==> config.mk <==
export PLATFORM = asap7
export DESIGN_NAME = traffic_gen_source
export DESIGN_NICKNAME = d
export VERILOG_FILES = /design/src/rtl/traffic_gen_source.sv
export SDC_FILE = /design/constraint.sdc
export NUM_CORES = 1
export LEC_CHECK = 0
export ABC_CLOCK_PERIOD_IN_PS = 600
export BUFFER_PORTS_ARGS = -buffer_cell BUFx4_ASAP7_75t_R
export CORE_UTILIZATION = 63
export CORNER = TC
export DETAILED_ROUTE_END_ITERATION = 6
export PLACE_DENSITY = 0.91
export SLEW_MARGIN = 0
export SYNTH_ARGS = -nofsm -noshare
export SYNTH_HDL_FRONTEND = slang
export SYNTH_SLANG_ARGS = --single-unit
==> constraint.sdc <==
# times in ps, capacitances in fF
create_clock -name clk -period 600 [get_ports clk]
set_clock_uncertainty 5 [all_clocks]
set_input_delay 60 -clock clk [delete_from_list [all_inputs] [get_ports clk]]
set_output_delay 60 -clock clk [all_outputs]
set_load 1 [all_outputs]
==> src/rtl/traffic_gen_source.sv <==
// NoC packet-injection source: periodic bursts of sequence-numbered headers to a tx serialiser.
// Optional statistics ports (sent_count, stall_cycles) are built when TRAFFIC_STATS_EN is defined.
module traffic_gen_source #(
  parameter int          NODE_ID   = 0,
  parameter int          NUM_NODES = 16,
  parameter int          DEST_W    = 4,
  parameter int          SEQ_W     = 8,
  parameter int          SIZE      = 16,
  parameter int          PIR_W     = 8,
  parameter int          CNT_W     = 16,
  parameter logic [15:0] SEED      = 16'hACE1
) (
  input  logic              clk,
  input  logic              reset,
  input  logic              enable,
  input  logic [1:0]        mode,
  input  logic [DEST_W-1:0] fixed_dest,
  input  logic [PIR_W-1:0]  pir,
  input  logic [3:0]        burst_len,
  input  logic [CNT_W-1:0]  pkt_limit,
  input  logic              busy,
  output logic              req,
  output logic [SIZE-1:0]   data,
  output logic              done
`ifdef TRAFFIC_STATS_EN
  ,
  output logic [CNT_W-1:0]  sent_count,
  output logic [CNT_W-1:0]  stall_cycles
`endif
);

  typedef enum logic [1:0] {
    ST_IDLE  = 2'd0,
    ST_GAP   = 2'd1,
    ST_ISSUE = 2'd2,
    ST_DONE  = 2'd3
  } state_e;

  typedef enum logic [1:0] {
    MODE_FIXED      = 2'd0,
    MODE_NEIGHBOUR  = 2'd1,
    MODE_COMPLEMENT = 2'd2,
    MODE_RANDOM     = 2'd3
  } mode_e;

  // Node-count comparisons are done one bit wider so NUM_NODES == 2**DEST_W is representable.
  localparam logic [DEST_W:0]   NN_EXT     = (DEST_W + 1)'(NUM_NODES);
  localparam logic [DEST_W-1:0] NN_LOW     = NN_EXT[DEST_W-1:0];
  localparam logic [DEST_W-1:0] NODE       = DEST_W'(NODE_ID);
  localparam logic [DEST_W-1:0] LAST_NODE  = DEST_W'(NUM_NODES - 1);
  localparam logic [DEST_W-1:0] NEIGHBOUR  = (NODE_ID + 1 >= NUM_NODES) ? '0 : DEST_W'(NODE_ID + 1);
  localparam logic [DEST_W-1:0] COMP_RAW   = ~NODE;
  localparam logic [DEST_W-1:0] COMPLEMENT = ({1'b0, COMP_RAW} >= NN_EXT) ?
                                             DEST_W'(NUM_NODES - 1 - NODE_ID) : COMP_RAW;
  localparam logic [15:0]       SEED_MIX   = SEED ^ 16'(NODE_ID);
  localparam logic [15:0]       LFSR_INIT  = (SEED_MIX == 16'h0000) ? 16'h0001 : SEED_MIX;
  localparam logic [15:0]       LFSR_TAPS  = 16'hB400;

  state_e            r_state;
  logic [PIR_W-1:0]  r_gap;
  logic [3:0]        r_burst;
  logic [SEQ_W-1:0]  r_seq;
  logic [CNT_W-1:0]  r_sent;
  logic [15:0]       r_lfsr;
  logic              r_req;
  logic [SIZE-1:0]   r_data;
  logic              r_done;

  mode_e             w_mode;
  logic [DEST_W-1:0] w_fixed;
  logic [DEST_W-1:0] w_rnd_raw;
  logic [DEST_W-1:0] w_rnd_fold;
  logic [DEST_W-1:0] w_rnd;
  logic [DEST_W-1:0] w_dest;
  logic [SIZE-1:0]   w_header;
  logic [3:0]        w_burst_eff;
  logic [15:0]       w_lfsr_next;
  logic              w_limit_hit;

  assign w_mode      = mode_e'(mode);
  assign w_fixed     = ({1'b0, fixed_dest} >= NN_EXT) ? LAST_NODE : fixed_dest;
  assign w_rnd_raw   = r_lfsr[DEST_W-1:0];
  assign w_rnd_fold  = ({1'b0, w_rnd_raw} >= NN_EXT) ? (w_rnd_raw - NN_LOW) : w_rnd_raw;
  assign w_rnd       = (w_rnd_fold == NODE) ? NEIGHBOUR : w_rnd_fold;
  assign w_burst_eff = (burst_len == 4'd0) ? 4'd1 : burst_len;
  assign w_lfsr_next = {1'b0, r_lfsr[15:1]} ^ (r_lfsr[0] ? LFSR_TAPS : 16'h0000);
  assign w_limit_hit = (pkt_limit != '0) && (r_sent == pkt_limit);

  always_comb begin
    // NOTE: every variable written here gets a default first, so no path can infer a latch.
    w_dest = w_fixed;
    case (w_mode)
      MODE_FIXED:      w_dest = w_fixed;
      MODE_NEIGHBOUR:  w_dest = NEIGHBOUR;
      MODE_COMPLEMENT: w_dest = COMPLEMENT;
      MODE_RANDOM:     w_dest = w_rnd;
      default:         w_dest = w_fixed;
    endcase
  end

  always_comb begin
    w_header                                 = '0;
    w_header[DEST_W-1:0]                     = w_dest;
    w_header[2*DEST_W-1:DEST_W]              = NODE;
    w_header[2*DEST_W+SEQ_W-1:2*DEST_W]      = r_seq;
  end

  // The post-issue decision is taken in the req cycle, so sent/burst already hold their new values.
  always_ff @(posedge clk or negedge reset) begin
    if (!reset) begin
      r_state <= ST_IDLE;
      r_gap   <= '0;
      r_burst <= '0;
      r_seq   <= '0;
      r_sent  <= '0;
      r_lfsr  <= LFSR_INIT;
      r_req   <= 1'b0;
      r_data  <= '0;
      r_done  <= 1'b0;
    end else begin
      // NOTE: non-blocking default makes req a single-cycle pulse unless an issue overrides it below.
      r_req <= 1'b0;
      case (r_state)
        ST_IDLE: begin
          if (enable) begin
            r_state <= ST_GAP;
            r_gap   <= '0;
          end
        end
        ST_GAP: begin
          if (!enable) begin
            r_state <= ST_IDLE;
          end else if (r_gap >= pir) begin
            r_state <= ST_ISSUE;
            r_burst <= '0;
          end else begin
            r_gap <= r_gap + PIR_W'(1);
          end
        end
        ST_ISSUE: begin
          if (!enable) begin
            r_state <= ST_IDLE;
          end else if (r_req) begin
            if (w_limit_hit) begin
              r_state <= ST_DONE;
              r_done  <= 1'b1;
            end else if (r_burst >= w_burst_eff) begin
              r_state <= ST_GAP;
              r_gap   <= '0;
            end
          end else if (!busy) begin
            r_req   <= 1'b1;
            r_data  <= w_header;
            r_seq   <= r_seq + SEQ_W'(1);
            r_sent  <= r_sent + CNT_W'(1);
            r_burst <= r_burst + 4'd1;
            r_lfsr  <= w_lfsr_next;
          end
        end
        ST_DONE: begin
          r_done <= 1'b1;
        end
        default: begin
          r_state <= ST_IDLE;
        end
      endcase
    end
  end

  assign req  = r_req;
  assign data = r_data;
  assign done = r_done;

`ifdef TRAFFIC_STATS_EN
  logic [CNT_W-1:0] r_stall;

  // A stall is an ISSUE cycle that could have issued but for busy; saturates rather than wraps.
  always_ff @(posedge clk or negedge reset) begin
    if (!reset) begin
      r_stall <= '0;
    end else if ((r_state == ST_ISSUE) && busy && !r_req && (r_stall != '1)) begin
      r_stall <= r_stall + CNT_W'(1);
    end
  end

  assign sent_count   = r_sent;
  assign stall_cycles = r_stall;
`endif

endmodule

Word-level counts from Yosys, hierarchy flattened --
Cells that the tools add are included.
Storage, ports and cells: register bits after elaboration 68, bits in latches 0, memory bits (writable) 0, memory bits (read-only) 0, input bits 38, output and inout bits 18, word-level logic and storage cells 87, memories kept 0
Cells by class: add/subtract/negate cells 4, multiply operators 0, divide/modulo/power cells 0, magnitude comparators 2, equal/unequal tests 21, shifts and indexed selects 0, muxes and demuxes 34, bitwise logic cells 3, reductions and logical operators 14
Operators by type and width (number):
- 2-to-1 mux 8 bit | 7
- 2-to-1 mux 4 bit | 7
- case mux 8 bit (3 select lines) | 1
- != test 2 bit, second input constant | 11
- adder 16 x 1 -> 16 bit, second input constant | 1
- adder 8 x 1 -> 8 bit, second input constant | 2
- == test 16 bit | 1
- 2-to-1 mux 16 bit | 1
- case mux 4 bit (4 select lines) | 1
- nonzero test 16 bit | 1
- XOR 15 x 16 -> 16 bit | 1
- 2-to-1 mux 2 bit | 7
- == test 2 bit, second input constant | 4
- greater-or-equal comparator 8 bit | 1
- zero test 4 bit | 2
- case mux 4 bit (2 select lines) | 1
- AND reduction 4 bit | 2
- AND reduction 8 bit | 1
- 2-to-1 mux 1 bit | 7
- != test 3 bit, second input constant | 2
- case mux 2 bit (3 select lines) | 1
- AND reduction 6 bit | 1
- AND reduction 5 bit | 1
- adder 4 x 1 -> 4 bit, second input constant | 1
- 9 further kinds | 13

Longest topological paths before layout --
Gate-level depths: netlist of run 1.
depth in word-level cells 8, mapped depth 8, mapped depth without buffers 6

Least setup slack after synthesis of run 1 --
OpenSTA, ideal clock, no wires.
path type flip-flop to flip-flop, from register r_state[0], to register r_sent[15], library setup time 18.9 ps, arrival time 331.3 ps, data required time 576.1 ps, path slack 244.8 ps, cell stages (with the launch flop) 8, path buffers 1, clock period less this slack 355.2 ps, path through DFFASRHQNx1 BUFx6f INVx3 OR4x1 OR5x1 OR5x1 OR3x1 XOR2x2
On the way: word-level cells in the longest chain between the ends 2
Ends and longest elaborated chain:
- start: declaration | RTL line 59 | state_e r_state;
- start signal: assignment | RTL line 111 | r_state <= ST_IDLE;
- start signal: assignment | RTL line 126 | r_state <= ST_GAP;
- start signal: assignment | RTL line 132 | r_state <= ST_IDLE;
- == test 2 bit | RTL line 123 | case (r_state)
- AND reduction 4 bit (no line)
- end signal: assignment | RTL line 155 | r_sent <= r_sent + CNT_W'(1);
- end: declaration | RTL line 63 | logic [CNT_W-1:0] r_sent;
Every way passes these cells. A chain may end at the register's enable or synchronous reset.

Worst setup path after layout of run 1 --
from register r_state[1], to register r_data[2] (netlist: data[2])
On the way: word-level cells in the longest chain between the ends 2
Ends and longest elaborated chain:
- == test 2 bit | RTL line 123
- AND reduction 4 bit (no line)
- end signal: assignment | RTL line 153 | r_data <= w_header;
- end: declaration | RTL line 66 | logic [SIZE-1:0] r_data;
Every way passes these cells.

==> results.cfg, run 1 <==
[finish]
n_antenna_cell = 0
multi_input_area_um2 = 28.0
final.fill_count = 379
regArea_um2 = 25.8
final_cell_count_no_fill = 558
nets = 523
syn2layout_area_growth_pct = 18.6
drive_above_1_share_pct = 34.7

[synth]
syn_area_um2 = 56.8
syn-instance-count = 370
synth-async-reset-ratio_pct = 100
synth_seq_cells = 68
syn_avg_cell_area_um2 = 0.153
ys_types = 34
synth-seq-area-share_pct = 45.4
ys_warn_count = 1
ys.flop_type = DFFASRHQNx1

[drt]
drtIter0Drc = 123
firstDrtPassIters = 4
routed_wl_um = 996
ant_nets = 0
via_per_inst = 7.05
drc = 0
via_count = 3935
wl_per_cell_um = 1.78

[sta]
fin_crit_sh_pct = 68.7
period_minus_slack_ps = 412
slew-limit-headroom_pct = 38.0
rsz0062_at_grt = no
fmax_mhz = 2430
worst_pin_slew_ps = 198
setup_viol = 0
finalHoldViolCount = 0
finalMaxSlewViolations = 0
setup_tns_ps = 0

[cts]
cts_sinks = 68
cts_root_buf = BUFx2
postCtsSetupBuffers = 0
cts_inserted_buffers = 9
clk_pin_slew_ps = 38
htreeDepth = 3
ctsHoldBuffers = 0
cts_resized = 0
worstSkewPairLatency_ps = 66
cts_tree = done
cts.path.max_buffers = 2

[place]
gp_congestion = 0.564
dp_cells = 542
hpwlAfterDp_um = 751
io_buffers = 51

[worst_setup_path]
crit_arrival_ps = 452
critPathRequiredTime_ps = 640
reg2reg_slack_ps = 188
critPathKind = reg -> reg
cp_top_family = buffers and inverters
path_cells = INVx1, AND4x1, NAND2x1, INVx1, OA211x2, AOI21x1
timing.rr.end = data[2]
critPathMaxFanout = 23
cp_common_cell = INVx1
crit_buf_inv = 2
max_stage_delay_ps = 95
cp-start-kind = register
cp-end-kind = register
ff2ff_path_depth = 6
rr_startpoint = r_state[1]
crit_slowest_cell = DFFASRHQNx1

[grt]
grt_pass1_wl_um = 1670
gr-total-overflow = 0
grt.total_usage_pct = 9.48
grt_pass1_vias = 3703
grt_max_degree = 69

[die]
die_w_um = 11.5
dieArea_um2 = 132
pin_count = 56
initial_core_util_pct = 65.5
core_region_area_um2 = 86.8
dieHeight_um = 11.5
rows = 34

[pwr]
power_density_nw_per_um2 = 3280
peakVddDrop_mv = 1.67
leakage_nw = 52.3

[run_status]
status = finished clean

[flow_run]
maxCapViolations = 0

[hold_path]
min_path_type = in -> async
-- synthesized netlist by cell type, drive strengths merged, types with 2 or more instances --
library cell  number  area, um^2
AND2              12        1.05
AND3              24        2.10
AND4              10        1.02
AND5               4       0.467
AO21              12        1.05
AO22               2       0.262
AO221              5       0.729
AOI21             17        1.98
BUF               18        1.39
DFFASRHQN         68        25.8
INV               34        1.52
MAJ                3       0.394
NAND2             19        1.66
NOR2               6       0.525
OA21              20        2.04
OA211              6       0.700
OA22               3       0.437
OA31               2       0.437
OAI21              6       0.700
OAI22              2       0.292
OR2               10       0.875
OR3               21        1.84
OR4               10        1.02
OR5                7       0.816
XNOR2             14        2.25
XOR2              29        4.65
-- report_power, final --
| group | switching (mW) | internal, mW | total, mW | leakage [nW] |
|---|---|---|---|---|
| clock network | 0.0536 | 0.0276 | 0.0811 | 1.57 |
| logic | 0.0136 | 0.0163 | 0.0299 | 38.0 |
| registers | 0.00429 | 0.106 | 0.110 | 12.7 |
-- area by class of cell --
class	count	share of cell area, %
Clock inverter	6	1.13
Multi-Input combinational cell	248	41.6
Tap cell	68	2.94
Tie cell	72	4.68
Inverter	34	2.25
Clock buffer	10	1.28
Timing Repair Buffer	52	7.86
Sequential cell	68	38.3
-- cell families after synthesis --
kind of cell | synth area share [%]
fa+ha+maj | 0.693
buf+inv | 5.11
compound gates | 16.5
simple gates | 20.0
xor+xnor | 12.1
flops | 45.4
other cells | 0.154
-- routing by layer --
| metal | global-route usage [%] | wire length [um] | vias to the layer above |
|---|---|---|---|
| M7 | 0 | 0 | - |
| M6 | 0 | 3 | 0 |
| M5 | 3.95 | 35 | 2 |
| M4 | 2.83 | 110 | 37 |
| M3 | 18.0 | 495 | 296 |
| M2 | 22.2 | 352 | 2152 |
| M1 | - | - | 1448 |
-- worst max-delay path by stage --
stage / endpoint / cells past startpoint / from
finish: data[2] / 6 / r_state[1]
global route: data[2] / 6 / r_state[1]
CTS: data[1] / 6 / r_state[1]
detailed placement: data[2] / 6 / r_state[1]
global placement: data[2] / 6 / r_state[1]
floorplan: r_sent[15] / 7 / r_state[0]
-- layout by cell type (no fill, tap or decap), types with 6 or more instances in the layout --
cell         synthesis  layout
OA21x2              20      20
AOI21x1             17      17
XNOR2x2             14      14
OAI21x1              6       6
OR5x1                7       7
AND3x1              24      24
AND4x1              10      10
OR3x1               21      21
OR4x1               10      10
OA211x2              6       6
TIEHIx1              1      68
NAND2x1             19      19
XOR2x2              29      29
NOR2x1               6       6
DFFASRHQNx1         68      68
AO21x1              12      12
BUFx2               17       9
AND2x2              12      12
INVx1               33      33
BUFx4                0      51
OR2x2               10      10
-- worst reg2reg max path, stage delays in order (launching register included) --
cell	delay, ps
DFFASRHQNx1	95
INVx1	35
AND4x1	53
NAND2x1	29
INVx1	76
OA211x2	83
AOI21x1	15
-- state kept, by name (all words and copies together), names as in the netlist --
| register | cells |
|---|---|
| r_lfsr | 16 |
| r_sent | 16 |
| data | 12 |
| r_gap | 8 |
| r_seq | 8 |
| r_burst | 4 |
| r_state | 2 |
| done | 1 |
| req | 1 |
-- through the flow --
step	power [mW]	worst slack [ps]	instance area (um^2)	hold WS (ps)	utilization, %
finish	0.221	188	67.4	12.1	77.6
global route	0.227	174	67.4	10.0	77.6
CTS	0.221	193	67.4	15.7	77.6
detailed placement	0.144	198	65.7	52.1	75.8
global placement	0.143	210	65.7	51.7	75.8
floorplan	0.132	245	59.9	28.3	-
No activity file was read; power rests on OpenSTA's default activity.
==> inputs of run 2 (changes only) <==
Settings changed: ABC_AREA set to 1, ABC_CLOCK_PERIOD_IN_PS 600 to 430, CORE_UTILIZATION 63 to 60, PLACE_DENSITY 0.91 to 0.87.
Clock period 600 ps to 430 ps, I/O delays scaled along.
==> results.cfg, run 2 <==
[die]
initial_core_util_pct = 62.3
die_w_um = 12.6
dieHeight_um = 12.6
core_region_area_um2 = 108
rows = 38
pin_count = 56
dieArea_um2 = 158

[worst_setup_path]
critPathMaxFanout = 10
timing.rr.end = r_sent[12]
cp-start-kind = register
rr_startpoint = r_state[1]
cp-end-kind = register
ff2ff_path_depth = 8
critPathKind = reg -> reg
crit_arrival_ps = 415
reg2reg_slack_ps = 58
critPathRequiredTime_ps = 473

[sta]
rsz0062_at_grt = no
worst_pin_slew_ps = 198
finalMaxSlewViolations = 0
period_minus_slack_ps = 372
layout_setup_ws_ps = 58.2
slew-limit-headroom_pct = 38.0
setup_tns_ps = 0
finalHoldViolCount = 0
fin_crit_sh_pct = 86.5
setup_viol = 0
fmax_mhz = 2690

[pwr]
comb_power_share_pct = 48.8
intPower_mw = 0.539
peakVddDrop_mv = 6.21
power_density_nw_per_um2 = 11900
clkPwrFrac_pct = 13.1
power_frac_seq_pct = 38.1
swShare_pct = 42.4
leakage_nw = 53.3
power.switching_mw = 0.396

[cts]
clk_pin_slew_ps = 36
cts_sinks = 68
cts.path.max_buffers = 2
cts_inserted_buffers = 9
worstSkewPairLatency_ps = 63
cts_tree = done
cts_root_buf = BUFx2
htreeDepth = 3
cts_resized = 0

[grt]
grt.total_usage_pct = 8.68
grt_pass1_vias = 4347
gr-total-overflow = 0
grt_pass1_wl_um = 1880
grt_max_degree = 69

[synth]
ys_warn_count = 1
syn-instance-count = 491
yosysMostFrequentCell = NOR2x1
ys.flop_type = DFFASRHQNx1
synth-async-reset-ratio_pct = 100
synth_top_area_cell = DFFASRHQNx1
synth-seq-area-share_pct = 38.3
syn_area_um2 = 67.3
ys_top_cells_by_count = 72 x NOR2x1, 68 x DFFASRHQNx1, 65 x INVx1
syn_avg_cell_area_um2 = 0.137
synth_seq_cells = 68
ys_types = 33
synthTopCellsByArea = DFFASRHQNx1 38%, NOR2x1 9.4%, XOR2x2 8.6%
synth_top_area_share_pct = 38.3

[drt]
via_per_inst = 6.33
ant_nets = 0
routed_wl_um = 1090
via_count = 4382
drtIter0Drc = 82
wl_per_cell_um = 1.58
drc = 0
firstDrtPassIters = 3

[finish]
final_cell_mix = 72 x NOR2x1, 68 x DFFASRHQNx1, 68 x TIEHIx1
final.fill_count = 552
syn2layout_area_growth_pct = 16.3
layout_commonest_cell = NOR2x1
nets = 649
n_antenna_cell = 0
drive_above_1_share_pct = 24.0

[place]
hpwlAfterDp_um = 864
io_buffers = 51
gp_congestion = 0.532
preCtsSetupSlack_ps = 69.3

[hold_path]
min_path_type = in -> async

[run_status]
status = finished clean

[flow_run]
maxCapViolations = 0
run 2: cell count changes after synthesis, moves of 17 or more:
cell,change
AO21x1,+20
INVx1,+32
NOR2x1,+66
OA21x2,-17
OAI21x1,+38
NAND2x1,+34
AND3x1,-19
run 2: kinds of logic (layout without fill, tap and decap cells):
logic type	count (synthesis)	in the layout	share of synthesized area (%)
other	2	72	0.130
xor gates and xnor gates	40	40	9.56
DFF	68	68	38.3
and+or+nand+nor	188	188	27.9
AOI/OAI and AO/OA	108	108	17.3
buffers and inverters	85	140	6.78
run 2: final cells by class:
type / count / area, um^2 / share of cell area [%]
Tap cell: 76 / 2.22 / 2.83
Clock inverter: 4 / 0.350 / 0.447
Multi-Input combinational cell: 336 / 36.8 / 47.1
Inverter: 69 / 3.12 / 3.99
Clock buffer: 12 / 1.24 / 1.58
Tie cell: 72 / 3.15 / 4.03
Sequential cell: 68 / 25.8 / 32.9
Timing Repair Buffer: 55 / 5.54 / 7.08
run 2: timing repair:
item / in CTS / in global routing
setup buffers: 0 / 0
hold buffers: 0 / 1
endpoints found under the hold margin: 0 / 12
run 2: worst max-delay path by stage:
stage | endpoint | from | cells after the start | slack [ps]
finish | r_sent[12] | r_state[1] | 8 | 58
global route | r_sent[12] | r_state[1] | 8 | 45
floorplan | r_sent[12] | r_state[1] | 8 | 115
global placement | r_sent[12] | r_state[1] | 8 | 76
CTS | r_sent[12] | r_state[1] | 8 | 61
detailed placement | r_sent[12] | r_state[1] | 8 | 69
run 2: power groups by stage:
stage,sequential (mW),clock (mW),combinational (mW)
after floorplan,0.349,0,0.388
after global placement,0.360,0,0.447
after detailed placement,0.362,0,0.455
after CTS,0.356,0.124,0.457
after global routing,0.361,0.130,0.479
final,0.356,0.123,0.456
run 2: worst max-delay path, cell delays in order, from the launching register on:
cell and delay (ps):
DFFASRHQNx1 93, NOR2x2 37, NAND2x2 24, NOR2x2 27, NAND2x2 41, NOR2x1 29, NAND3x1 31, NOR2x1 25
XOR2x2 38
run 2: layer usage:
metal,global-route usage (%),wire (um),vias to the layer above
M7,0,0,-
M6,0,0,0
M5,2.80,41,0
M4,2.05,77,43
M3,18.5,576,211
M2,19.0,398,2418
M1,-,-,1710
run 2: through the flow:
step	cells	instance area [um^2]	total power, mW	hold slack (ps)	util [%]
finish	692	78.2	0.934	8.44	72.4
global route	692	78.2	0.970	4.25	72.4
CTS	691	78.2	0.936	0.582	72.3
detailed placement	675	76.6	0.817	50.7	70.9
global placement	675	76.6	0.807	50.5	70.9
floorplan	561	70.3	0.737	11.3	-
==> inputs of run 3 (changes only) <==
Settings changed: CORE_UTILIZATION 60 to 55, PLACE_DENSITY 0.87 to 0.81.
==> results.cfg, run 3 (synthesis results as in run 2) <==
[sta]
setup_viol = 0
hold-worst-slack_ps = 0.0827
period_minus_slack_ps = 359
finalHoldViolCount = 0
worst_pin_slew_ps = 182
setup_tns_ps = 0
fin_crit_sh_pct = 83.4
layout_setup_ws_ps = 71.5
slew-limit-headroom_pct = 43.0
fmax_mhz = 2790
rsz0062_at_grt = no
finalMaxSlewViolations = 0

[place]
preCtsSetupSlack_ps = 77.0
dp_cells = 679
hpwlAfterDp_um = 850
postPlaceCellArea_um2 = 76.7
gp_congestion = 0.550
io_buffers = 51

[finish]
final_cell_count_no_fill = 693
nets = 648
syn2layout_area_growth_pct = 16.4
drive_above_1_share_pct = 23.7
final_cell_mix = 72 x NOR2x1, 68 x DFFASRHQNx1, 68 x TIEHIx1
final.fill_count = 647
layout_commonest_cell = NOR2x1
n_antenna_cell = 0
stdcell_area_um2 = 78.3

[die]
rows = 40
pin_count = 56
dieHeight_um = 13.1
initial_core_util_pct = 56.5
die_w_um = 13.1
core_region_area_um2 = 119
dieArea_um2 = 171

[grt]
grt_pass1_vias = 4304
gr-total-overflow = 0
grt_pass1_wl_um = 1860
grt.total_usage_pct = 8.29
grt_max_degree = 69

[worst_setup_path]
cp-start-kind = register
critPathKind = reg -> reg
crit_arrival_ps = 398
cp-end-kind = register
critPathMaxFanout = 10
critPathRequiredTime_ps = 469

[drt]
drtIter0Drc = 84
via_per_inst = 6.15
wl_per_cell_um = 1.56
routed_wl_um = 1080
via_count = 4261
firstDrtPassIters = 3
drc = 0
ant_nets = 0

[cts]
cts_tree = done
worstSkewPairLatency_ps = 62
htreeDepth = 3
postCtsSetupBuffers = 0
cts_sinks = 68
cts_resized = 0
cts_root_buf = BUFx4
clk_pin_slew_ps = 21
ctsHoldBuffers = 0
cts_inserted_buffers = 9
cts.path.max_buffers = 2

[pwr]
leakage_nw = 53.4
peakVddDrop_mv = 5.08
power_density_nw_per_um2 = 12000

[run_status]
status = finished clean

[flow_run]
maxCapViolations = 0

[hold_path]
min_path_type = in -> async
[run 3: cell count changes in the layout (fill, tap and decap cells not counted), sizes merged]
cell  delta
INV      -3
[run 3: area by class of cell]
type                            instances  area, um^2  share of cell area, %
Clock inverter                          1      0.0875                  0.112
Timing Repair Buffer                   54        5.47                   6.98
Tie cell                               72        3.15                   4.02
Sequential cell                        68        25.8                   32.9
Inverter                               69        3.12                   3.99
Clock buffer                           13        1.52                   1.94
Multi-Input combinational cell        336        36.8                   47.1
Tap cell                               80        2.33                   2.98
[run 3: worst max-delay path, cell delays in order, from the launching register on]
cell	delay, ps
DFFASRHQNx1	89
NOR2x2	38
NAND2x2	24
NOR2x2	27
NAND2x2	36
NOR2x1	26
NAND3x1	30
NOR2x1	25
XOR2x2	38
[run 3: metal layers]
metal  GRT usage [%]  routed length [um]  vias up
M7                 0                   0        -
M5              2.63                  42        0
M2              18.7                 407     2317
M3              17.0                 555      187
M1                 -                   -     1706
M4              2.29                  76       51
M6                 0                   0        0
[run 3: path summary, 6_finish.rpt]
check,start,endpoint,slack [ps],cells past startpoint
setup / recovery,r_state[1],r_sent[12],71,8
hold reg to reg,r_lfsr[10],r_lfsr[9],50,1
min in group clk,busy,req,8,2
hold / removal,reset,data[15],0.08,1
max in group asynchronous,reset,r_lfsr[6],327,1
setup reg to reg,r_state[1],r_sent[12],71,8
[run 3: power by group]
| part | internal (mW) | switching [mW] | leakage (nW) |
|---|---|---|---|
| combinational | 0.208 | 0.246 | 39.5 |
| sequential | 0.279 | 0.0775 | 11.9 |
| clock | 0.0641 | 0.0628 | 1.96 |
| total | 0.551 | 0.386 | 53.4 |
[run 3: metrics by stage]
stage	power, mW	utilization [%]
after floorplan	0.737	-
after global placement	0.810	64.5
after detailed placement	0.816	64.5
after CTS	0.941	65.8
after global routing	0.975	65.8
final	0.938	65.8
